===== src/rtl/vm_multi.sv =====
// Multi-slot vending machine: coin credit, per-slot stock/price table,
// one-cycle vend and change-return pulses, all outputs registered.
module vm_multi #(
  parameter int N_ITEMS = 8,
  parameter int CNT_W   = 4,
  parameter int COST_W  = 8,
  parameter int BAL_W   = 16,
  localparam int IW     = $clog2(N_ITEMS)
) (
  input  logic              clk,
  input  logic              rst,
  input  logic [1:0]        coins,
  input  logic [IW-1:0]     buttons,
  input  logic              select,
  input  logic              cancel,
  input  logic [IW-1:0]     item,
  input  logic [CNT_W-1:0]  count,
  input  logic [COST_W-1:0] cost,
  input  logic              valid,
  output logic [IW-1:0]     product,
  output logic              vend,
  output logic [1:0]        status,
  output logic [BAL_W-1:0]  balance,
  output logic              refund,
  output logic [BAL_W-1:0]  change,
  output logic [COST_W-1:0] info
);

  typedef enum logic [1:0] {IDLE, CREDIT, VEND, REFUND} state_t;
  typedef enum logic [1:0] {ST_NONE, ST_VENDED, ST_POOR, ST_SOLDOUT} status_t;

  state_t              state_q;
  status_t             status_q;
  logic [BAL_W-1:0]    balance_q;
  logic [IW-1:0]       product_q;
  logic                vend_q;
  logic                refund_q;
  logic [BAL_W-1:0]    change_q;
  logic [COST_W-1:0]   info_q;
  logic [CNT_W-1:0]    stock_q [N_ITEMS];
  logic [COST_W-1:0]   price_q [N_ITEMS];
  logic [CNT_W-1:0]    stock_d [N_ITEMS];
  logic [COST_W-1:0]   price_d [N_ITEMS];

  logic [BAL_W-1:0]    coin_val;
  logic [BAL_W:0]      bal_sum;
  logic [BAL_W-1:0]    bal_coin;
  logic                sel_valid;
  logic [CNT_W-1:0]    sel_stock;
  logic [COST_W-1:0]   sel_price;
  logic                accept;
  logic                restock_ok;

  always_comb begin
    case (coins)
      2'b01:   coin_val = BAL_W'(5);
      2'b10:   coin_val = BAL_W'(10);
      2'b11:   coin_val = BAL_W'(25);
      default: coin_val = '0;
    endcase
    // A coin that would carry out of the credit register is simply not taken.
    bal_sum    = {1'b0, balance_q} + {1'b0, coin_val};
    bal_coin   = bal_sum[BAL_W] ? balance_q : bal_sum[BAL_W-1:0];
    sel_valid  = 32'(buttons) < N_ITEMS;
    sel_stock  = sel_valid ? stock_q[buttons] : '0;
    sel_price  = sel_valid ? price_q[buttons] : '0;
    accept     = (state_q == CREDIT) && select && !cancel && sel_valid &&
                 (sel_stock != '0) && (balance_q >= BAL_W'(sel_price));
    restock_ok = valid && (32'(item) < N_ITEMS);
  end

  always_comb begin : stock_next
    logic [CNT_W:0] s;
    for (int unsigned i = 0; i < N_ITEMS; i++) begin
      s = {1'b0, stock_q[i]};
      if (accept && (buttons == IW'(i)))
        s = s - 1'b1;
      if (restock_ok && (item == IW'(i)))
        s = s + {1'b0, count};
      stock_d[i] = s[CNT_W] ? '1 : s[CNT_W-1:0];
      price_d[i] = (restock_ok && (item == IW'(i))) ? cost : price_q[i];
    end
  end

  always_ff @(posedge clk) begin
    if (rst) begin
      state_q   <= IDLE;
      status_q  <= ST_NONE;
      balance_q <= '0;
      product_q <= '0;
      vend_q    <= 1'b0;
      refund_q  <= 1'b0;
      change_q  <= '0;
      info_q    <= '0;
      for (int unsigned i = 0; i < N_ITEMS; i++) begin
        stock_q[i] <= '0;
        price_q[i] <= '0;
      end
    end else begin
      vend_q    <= 1'b0;
      refund_q  <= 1'b0;
      product_q <= '0;
      change_q  <= '0;
      info_q    <= sel_price;
      for (int unsigned i = 0; i < N_ITEMS; i++) begin
        stock_q[i] <= stock_d[i];
        price_q[i] <= price_d[i];
      end
      case (state_q)
        IDLE: begin
          balance_q <= coin_val;
          if (coins != 2'b00)
            state_q <= CREDIT;
        end
        CREDIT: begin
          balance_q <= bal_coin;
          if (cancel) begin
            state_q  <= REFUND;
            status_q <= ST_NONE;
            refund_q <= 1'b1;
            change_q <= bal_coin;
          end else if (select) begin
            if (!sel_valid || (sel_stock == '0)) begin
              status_q <= ST_SOLDOUT;
            end else if (balance_q < BAL_W'(sel_price)) begin
              status_q <= ST_POOR;
            end else begin
              state_q   <= VEND;
              status_q  <= ST_VENDED;
              balance_q <= bal_coin - BAL_W'(sel_price);
              vend_q    <= 1'b1;
              product_q <= buttons;
            end
          end
        end
        VEND: begin
          if (balance_q != '0) begin
            state_q  <= REFUND;
            refund_q <= 1'b1;
            change_q <= balance_q;
          end else begin
            state_q <= IDLE;
          end
        end
        REFUND: begin
          balance_q <= '0;
          state_q   <= IDLE;
        end
        default: state_q <= IDLE;
      endcase
    end
  end

  assign product = product_q;
  assign vend    = vend_q;
  assign status  = status_q;
  assign balance = balance_q;
  assign refund  = refund_q;
  assign change  = change_q;
  assign info    = info_q;

endmodule


===== config.mk =====
export PLATFORM = asap7
export DESIGN_NAME = vm_multi
export DESIGN_NICKNAME = d
export VERILOG_FILES = /design/src/rtl/vm_multi.sv
export SDC_FILE = /design/constraint.sdc
export NUM_CORES = 1
export LEC_CHECK = 0
export BUFFER_PORTS_ARGS = -buffer_cell BUFx2_ASAP7_75t_R
export CORE_MARGIN = 3
export CORE_UTILIZATION = 55
export CORNER = BC
export CTS_CLUSTER_SIZE = 14
export DETAILED_ROUTE_END_ITERATION = 6
export GPL_TIMING_DRIVEN = 1
export HOLD_SLACK_MARGIN = 10.0
export PLACE_DENSITY = 0.71
export RECOVER_POWER = 100
export SYNTH_ARGS = -nofsm -noshare
export SYNTH_HDL_FRONTEND = slang
export SYNTH_SLANG_ARGS = --single-unit

===== constraint.sdc =====
# times in ps, capacitances in fF
create_clock -name clk -period 870 [get_ports clk]
set_input_delay 43.5 -clock clk [delete_from_list [all_inputs] [get_ports clk]]
set_output_delay 43.5 -clock clk [all_outputs]
set_load 5 [all_outputs]

==> qor.csv, run 1 <==
stage,metric,value,unit
cts,TritonCTS Buffers,17,
final_layout,synth-to-layout area growth,5.48,%
die,Cell Rows,62,
outcome,outcome,"finished, violations left",
synth,Mean Syn Cell Area,0.123,sq um
cts,"Reg clk slew, reported paths",14,ps
timing,Final Skew,5.81,ps
timing,final worst path period need,659,ps
die,die area,537,sq um
place,DP Cell Count,1413,
timing,relative slew slack,-3.72,%
place,Routability Congestion,0.580,
cts,Root Buffer,BUFx4,
critical_path,Crit. Startpoint,buttons[0],
detailed_routing,M4 Routed Length,361,um
die,DIE HEIGHT,23.2,um
power,P_leak,114,nW
detailed_routing,Post-route DRC,0,
die,Core ar.,287,sq um
detailed_routing,routed wl M3,1.89,mm
detailed_routing,M2 Routed Length,1.46,mm
place,Final HPWL DP,2.76,mm
synth,Post-Syn Instances,1316,
critical_path,CP Max Fanout,45,
die,Die X,23.2,um
synth,Seq cells post-synth,145,
global_route,global-route wire length before repair,5.77,mm
global_route,M2 usage,19.1,%
global_route,GRT M4 Usage,1.81,%
detailed_routing,DR vias/cell,8.43,
global_route,largest net degree at the start of global routing,66,
synth,ys async rst share,0,%
final_layout,Fillers,1533,
detailed_routing,1st-pass router iterations,4,
synth,Yosys cell types,48,
final_layout,Ant. Diodes,0,
critical_path,Worst R2R Start,state_q[0],
global_route,"Remaining Overflow, GRT",0,
cts,CTS tree,built,
detailed_routing,post-DR wirelength/cell,2.61,um
critical_path,type of the worst setup path,primary input to register,
critical_path,Worst Setup Start Kind,primary input,
cts,Max clock buf depth,2,
synth,net count after synthesis,1360,
critical_path,Crit. End Element,register,
final_layout,Nets,1361,
cts,H-tree levels,4,
place,Port Buffer Count,71,
hold_path,Hold Path Class,primary input to register,
global_route,gr usage total,8.25,%
critical_path,crit-path cells,"BUFx2, INVx1, AND3x1, AOI221x1, AND3x1, OR5x1, OR2x2, OAI21x1, BUFx2, AND3x1, XNOR2x2, AND2x2, FAx1, INVx1, AND2x2, OA211x2, OR4x1, AO221x1, OA211x2",
synth,Netlist Area Pre-Place,162,sq um
detailed_routing,First DRT Iteration DRCs,316,
die,I/O pins,72,
hold_path,origin of the worst min-delay path,cancel,
timing,fin crit share,75.7,%
timing,final setup violation count,0,
synth,sequential area share after synthesis,26.1,%
detailed_routing,vias after detailed routing,12300,
final_layout,Reg area,42.3,sq um
timing,Final TNS setup,0,ps
critical_path,most frequent CP cell,AND3x1,
cts,worst skew pair latency,66,ps
final_layout,multi-input logic area,107,sq um
global_route,M3 usage,17.2,%
die,Initial Util,56.6,%
detailed_routing,WL final,3.79,mm
synth,yosys warns,1,
power,Pwr Density,4410,nW/um^2
detailed_routing,"antenna viol nets, final",0,
final_layout,share of cells above drive strength 1,36.8,%
critical_path,WP data arrival,715,ps
timing,Fmax achieved,1520,MHz
critical_path,Crit path largest cell delay,94,ps
timing,final hold violation count,0,
outcome,violated checks,max-slew violations,
critical_path,"Slowest-stage cell, CP",INVx1,
global_route,busiest grt layer,M2,
timing,count of pins over their slew limit,24,
power,Peak VDD IR,2.45,mV
timing,slew at the pin closest to its max-slew limit,332,ps
critical_path,critical path required time,926,ps
final_layout,Finished Layout Cells,1454,
timing,RSZ-0062 raised after global routing,false,
synth,Main synth FF type,DFFHQNx1,
global_route,vias in the first global route,10800,
cts,CTS sink count,145,
flow_run,Max Cap Viol,0,
==> area by class of cell <==
class	count	area share (%)
inverters	113	2.90
well taps	124	2.11
clock inverters	14	2.11
clock buffers	18	2.23
flip-flops and latches	145	24.7
repair buffers	83	3.55
multi-input cells	957	62.4
==> report_power, final <==
group          total (mW)  switching (mW)  internal (mW)
logic               0.201           0.113         0.0878
registers           0.278          0.0128          0.265
clock network       0.276           0.135          0.141
==> layout by cell type, fill, tap and decap left out, types with 4 or more instances in the layout <==
cell and n:
MAJx2 4, BUFx2 82, AND4x1 39, FAx1 19, AO22x1 5, AOI221x1 10
BUFx10 16, OAI22x1 6, AOI21x1 20, AO31x2 11, AO21x1 74, NAND2x1 136
AOI211x1 10, OR3x1 40, AND3x1 72, OA211x2 92, OAI21x1 21, OR4x1 20
AND2x2 92, AO211x2 6, OA31x2 19, INVx1 112, OA21x2 58, NOR2x1 44
NOR3x1 8, AO32x1 13, AND5x1 7, OR2x2 35, XOR2x1 6, XNOR2x2 35
XOR2x2 9, DFFHQNx1 145, OR5x1 13, AO221x1 16
==> cells by family (layout without fill, tap and decap cells) <==
group | count (synthesis) | count (layout) | share of synthesized area [%]
buffers and inverters | 214 | 228 | 8.12
AOI/OAI and AO/OA | 371 | 371 | 28.8
adders and majority gates | 23 | 23 | 2.72
xor gates and xnor gates | 50 | 50 | 5.00
DFF | 145 | 145 | 26.1
and+or+nand+nor | 513 | 513 | 29.3
==> stage by stage <==
stage | area, sq um | total power [mW] | hold slack (ps) | worst slack, ps | utilization (%)
global route | 171 | 0.772 | 13.4 | 201 | 59.7
global placement | 163 | 0.484 | 44.2 | 211 | 56.9
detailed placement | 163 | 0.485 | 45.1 | 198 | 56.9
finish | 171 | 0.755 | 15.7 | 211 | 59.7
CTS | 171 | 0.755 | 12.8 | 269 | 59.7
floorplan | 162 | 0.463 | 42.6 | 377 | -
==> critical path: cells and delay by family <==
family | cells | cell delay [ps]
buf+inv | 4 | 212
simple gates | 8 | 210
compound gates | 5 | 150
fa+ha+maj | 1 | 43
xor+xnor | 1 | 29
==> final timing paths <==
| kind | end | slack, ps | depth (start not counted) |
|---|---|---|---|
| worst min register to register | balance[12] | 46 | 1 |
| worst max-delay path | stock_q[3][3] | 211 | 19 |
| worst min-delay path | balance[5] | 16 | 4 |
| worst max register to register | stock_q[3][3] | 276 | 17 |
==> sequential cells by signal, summed over array words and instances (netlist names) <==
| signal | cells |
|---|---|
| balance | 16 |
| change | 16 |
| info | 8 |
| product | 3 |
| refund | 1 |
| status | 2 |
| vend | 1 |
| state_q | 2 |
| price_q | 64 |
| stock_q | 32 |
==> routing by layer <==
layer / vias up / part of all wire (%)
M3: 779 / 50
M6: 0 / 0
M2: 6783 / 39
M4: 66 / 9.5
M1: 4625 / -
M7: - / 0
M5: 0 / 2.0
==> synthesized netlist by cell type (7+ instances only) <==
| master | count | area (sq um) |
|---|---|---|
| AO221x1 | 16 | 2.33 |
| XNOR2x2 | 35 | 5.61 |
| OA21x2 | 58 | 5.92 |
| AO32x1 | 13 | 1.52 |
| NAND2x1 | 136 | 11.9 |
| AND5x1 | 7 | 0.816 |
| BUFx2 | 86 | 6.27 |
| FAx1 | 19 | 3.88 |
| OA31x2 | 19 | 4.16 |
| OR2x2 | 35 | 3.06 |
| AO31x2 | 11 | 2.57 |
| AND2x2 | 92 | 8.05 |
| DFFHQNx1 | 145 | 42.3 |
| INVx1 | 109 | 4.77 |
| AOI221x1 | 10 | 2.04 |
| AOI211x1 | 10 | 1.75 |
| AND4x1 | 39 | 3.98 |
| OR4x1 | 20 | 2.04 |
| XOR2x2 | 9 | 1.44 |
| NOR2x1 | 44 | 3.85 |
| AND3x1 | 72 | 6.30 |
| AO21x1 | 74 | 6.47 |
| OA211x2 | 92 | 10.7 |
| NOR3x1 | 8 | 1.28 |
| OAI21x1 | 21 | 2.45 |
| AOI21x1 | 20 | 2.33 |
| OR5x1 | 13 | 1.52 |
| OR3x1 | 40 | 3.50 |
==> repair_timing <==
item                      4_1_cts  5_1_grt
hold buffers                    9        0
setup buffers                   0        0
hold endpoints to repair       61        0
gates resized for setup         0        0
Power figures use the tool's default switching activity.
==> run 2: changes to the inputs <==
==> constraint.sdc (replaced) <==
# times in ps, capacitances in fF
create_clock -name clk -period 641 [get_ports clk]
set_input_delay 32.05 -clock clk [delete_from_list [all_inputs] [get_ports clk]]
set_output_delay 32.05 -clock clk [all_outputs]
set_load 5 [all_outputs]
==> run 2 against run 1 <==
Net effect:
- the run ends with max-capacitance violations, max-slew violations unresolved
- sequential cell count unchanged
- setup slack worse by 97 ps
- critical endpoint is now stock_q[0][3]
- largest power group unchanged
- wire length down 0.26%
==> qor.csv, run 2 (synthesis results as in run 1) <==
stage,metric,value,unit
timing,final hold violation count,0,
final_layout,register name with the most flops,price_q,
global_route,M3 usage,16.7,%
critical_path,WP data arrival,585,ps
final_layout,"commonest non-fill, non-tap cell in the layout",DFFHQNx1,
critical_path,Crit path largest cell delay,42,ps
timing,Final Skew,7.13,ps
critical_path,most frequent CP cell,BUFx2,
cts,CTS tree,built,
detailed_routing,vias after detailed routing,12300,
place,Routability Congestion,0.585,
global_route,global-route wire length before repair,5.80,mm
final_layout,Ant. Diodes,0,
timing,slew at the pin closest to its max-slew limit,396,ps
detailed_routing,Post-route DRC,0,
power,Total Power,1.03,mW
detailed_routing,First DRT Iteration DRCs,337,
critical_path,critical path required time,699,ps
global_route,"Remaining Overflow, GRT",0,
critical_path,type of the worst setup path,primary input to register,
power,sw frac,33.8,%
cts,Max clock buf depth,2,
detailed_routing,routed wl M3,1.85,mm
final_layout,"Design Area, Final",172,sq um
final_layout,Nets,1379,
critical_path,Crit. End Element,register,
detailed_routing,M2 Routed Length,1.45,mm
die,Die X,23.2,um
cts,TritonCTS Buffers,17,
detailed_routing,WL final,3.78,mm
timing,final worst path period need,527,ps
detailed_routing,DR vias/cell,8.32,
detailed_routing,"antenna viol nets, final",0,
place,Final HPWL DP,2.78,mm
power,Peak VDD IR,2.25,mV
die,Core ar.,287,sq um
global_route,busiest grt layer,M2,
power,Seq pwr share,36.5,%
global_route,M2 usage,19.7,%
die,Initial Util,56.6,%
timing,RSZ-0062 raised after global routing,false,
global_route,vias in the first global route,10600,
critical_path,"Slowest-stage cell, CP",OR5x1,
detailed_routing,1st-pass router iterations,4,
critical_path,CP Max Fanout,27,
power,internal power,0.679,mW
global_route,largest net degree at the start of global routing,74,
timing,relative slew slack,-23.7,%
die,die area,537,sq um
timing,final setup violation count,0,
final_layout,share of cells above drive strength 1,37.6,%
cts,worst skew pair latency,67,ps
timing,count of pins over their slew limit,74,
power,NetSw,0.347,mW
detailed_routing,M4 Routed Length,410,um
die,Cell Rows,62,
critical_path,Worst Setup Start Kind,primary input,
timing,fin crit share,82.3,%
place,Post-Place Cell Area,164,sq um
timing,Final TNS setup,0,ps
cts,Root Buffer,BUFx4,
outcome,outcome,"finished, violations left",
outcome,violated checks,"max-capacitance violations, max-slew violations",
global_route,gr usage total,8.29,%
hold_path,Hold Path Class,primary input to register,
power,P_leak,115,nW
final_layout,max reg flops,64,
critical_path,worst path buffer plus inverter count,5,
flow_run,Max Cap Viol,1,
cts,H-tree levels,4,
place,Port Buffer Count,71,
critical_path,"CP delay by family, top",simple AND/OR/NAND/NOR gates,
timing,Fmax achieved,1900,MHz
power,Clock power frac,36.5,%
final_layout,"commonest cells after routing, fill and taps aside","DFFHQNx1 (145), NAND2x1 (136), INVx1 (112)",
cts,post-CTS sizing,0,
final_layout,synth-to-layout area growth,6.08,%
die,I/O pins,72,
final_layout,Top Registers,"price_q x64, stock_q x32",
detailed_routing,post-DR wirelength/cell,2.57,um
cts,"Reg clk slew, reported paths",15,ps
cts,CTS sink count,145,
power,combinational power share,27.0,%
power,Pwr Density,5970,nW/um^2
global_route,GRT M4 Usage,1.97,%
critical_path,crit-path cells,"BUFx2, BUFx2, INVx1, OA211x2, OR3x1, AND3x1, OR5x1, OR2x2, OAI21x1, BUFx2, AND3x1, XOR2x1, NOR2x1, FAx1, INVx1, FAx1, XNOR2x2, NAND2x1, XNOR2x2, AO21x1, OA21x2",
die,DIE HEIGHT,23.2,um
run 2: cell count changes in the layout (fill, tap and decap cells not counted):
| cell | previous run | this run |
|---|---|---|
| BUFx12 | 0 | 1 |
| BUFx2 | 82 | 96 |
| BUFx3 | 1 | 5 |
| CKINVDCx5p33 | 3 | 2 |
| CKINVDCx6p67 | 2 | 3 |
| CKINVDCx8 | 2 | 1 |
| CKINVDCx9p33 | 1 | 0 |
| INVx3 | 1 | 2 |
run 2: worst register-to-register path: cells and delay by family, from the launching register on:
family,cells,stage delay [ps]
AOI/OAI and AO/OA,4,89
xor gates and xnor gates,3,77
DFF,1,45
and+or+nand+nor,8,178
adders and majority gates,2,52
buffers and inverters,2,61
run 2: layer usage:
layer,up-vias,share of wire [%]
M1,4660,-
M2,6708,38
M3,821,49
M4,65,11
M5,0,2.0
M6,0,0
M7,-,0
run 2: repair_timing:
item                      in CTS  in global routing
hold buffers                  22                  0
hold endpoints to repair      77                  0
setup buffers                  0                  0
run 2: final cells by class:
class                           count  area [sq um]
Tap cell                          124          3.62
Fill cell                        1506           115
Clock inverter                     13          2.97
Sequential cell                   145          42.3
Clock buffer                       19          4.04
Timing Repair Buffer              101          7.44
Inverter                          113          4.96
Multi-Input combinational cell    957           107
run 2: metrics by stage:
stage	cells	setup WS [ps]	hold WS, ps	utilization (%)
final	1472	114	12.4	60.0
after global routing	1472	102	11.0	60.0
after CTS	1472	150	10.4	60.1
after detailed placement	1418	78.9	45.0	57.1
after global placement	1418	84.9	44.6	57.1
after floorplan	1316	159	42.6	-
run 2: worst paths after layout:
| kind | startpoint | end | slack [ps] | cells after the start |
|---|---|---|---|---|
| worst min-delay path | rst | balance[3] | 12 | 4 |
| worst max register to register | price_q[3][6] | stock_q[0][3] | 136 | 19 |
| worst min register to register | balance[12] | balance[12] | 45 | 1 |
| worst max-delay path | buttons[1] | stock_q[0][3] | 114 | 21 |
run 2: power by group through the flow:
| stage | clock, mW | sequential, mW | combinational [mW] |
|---|---|---|---|
| detailed placement | 0 | 0.386 | 0.272 |
| floorplan | 0 | 0.378 | 0.250 |
| global route | 0.387 | 0.375 | 0.288 |
| CTS | 0.377 | 0.375 | 0.276 |
| global placement | 0 | 0.386 | 0.271 |
| finish | 0.375 | 0.375 | 0.277 |
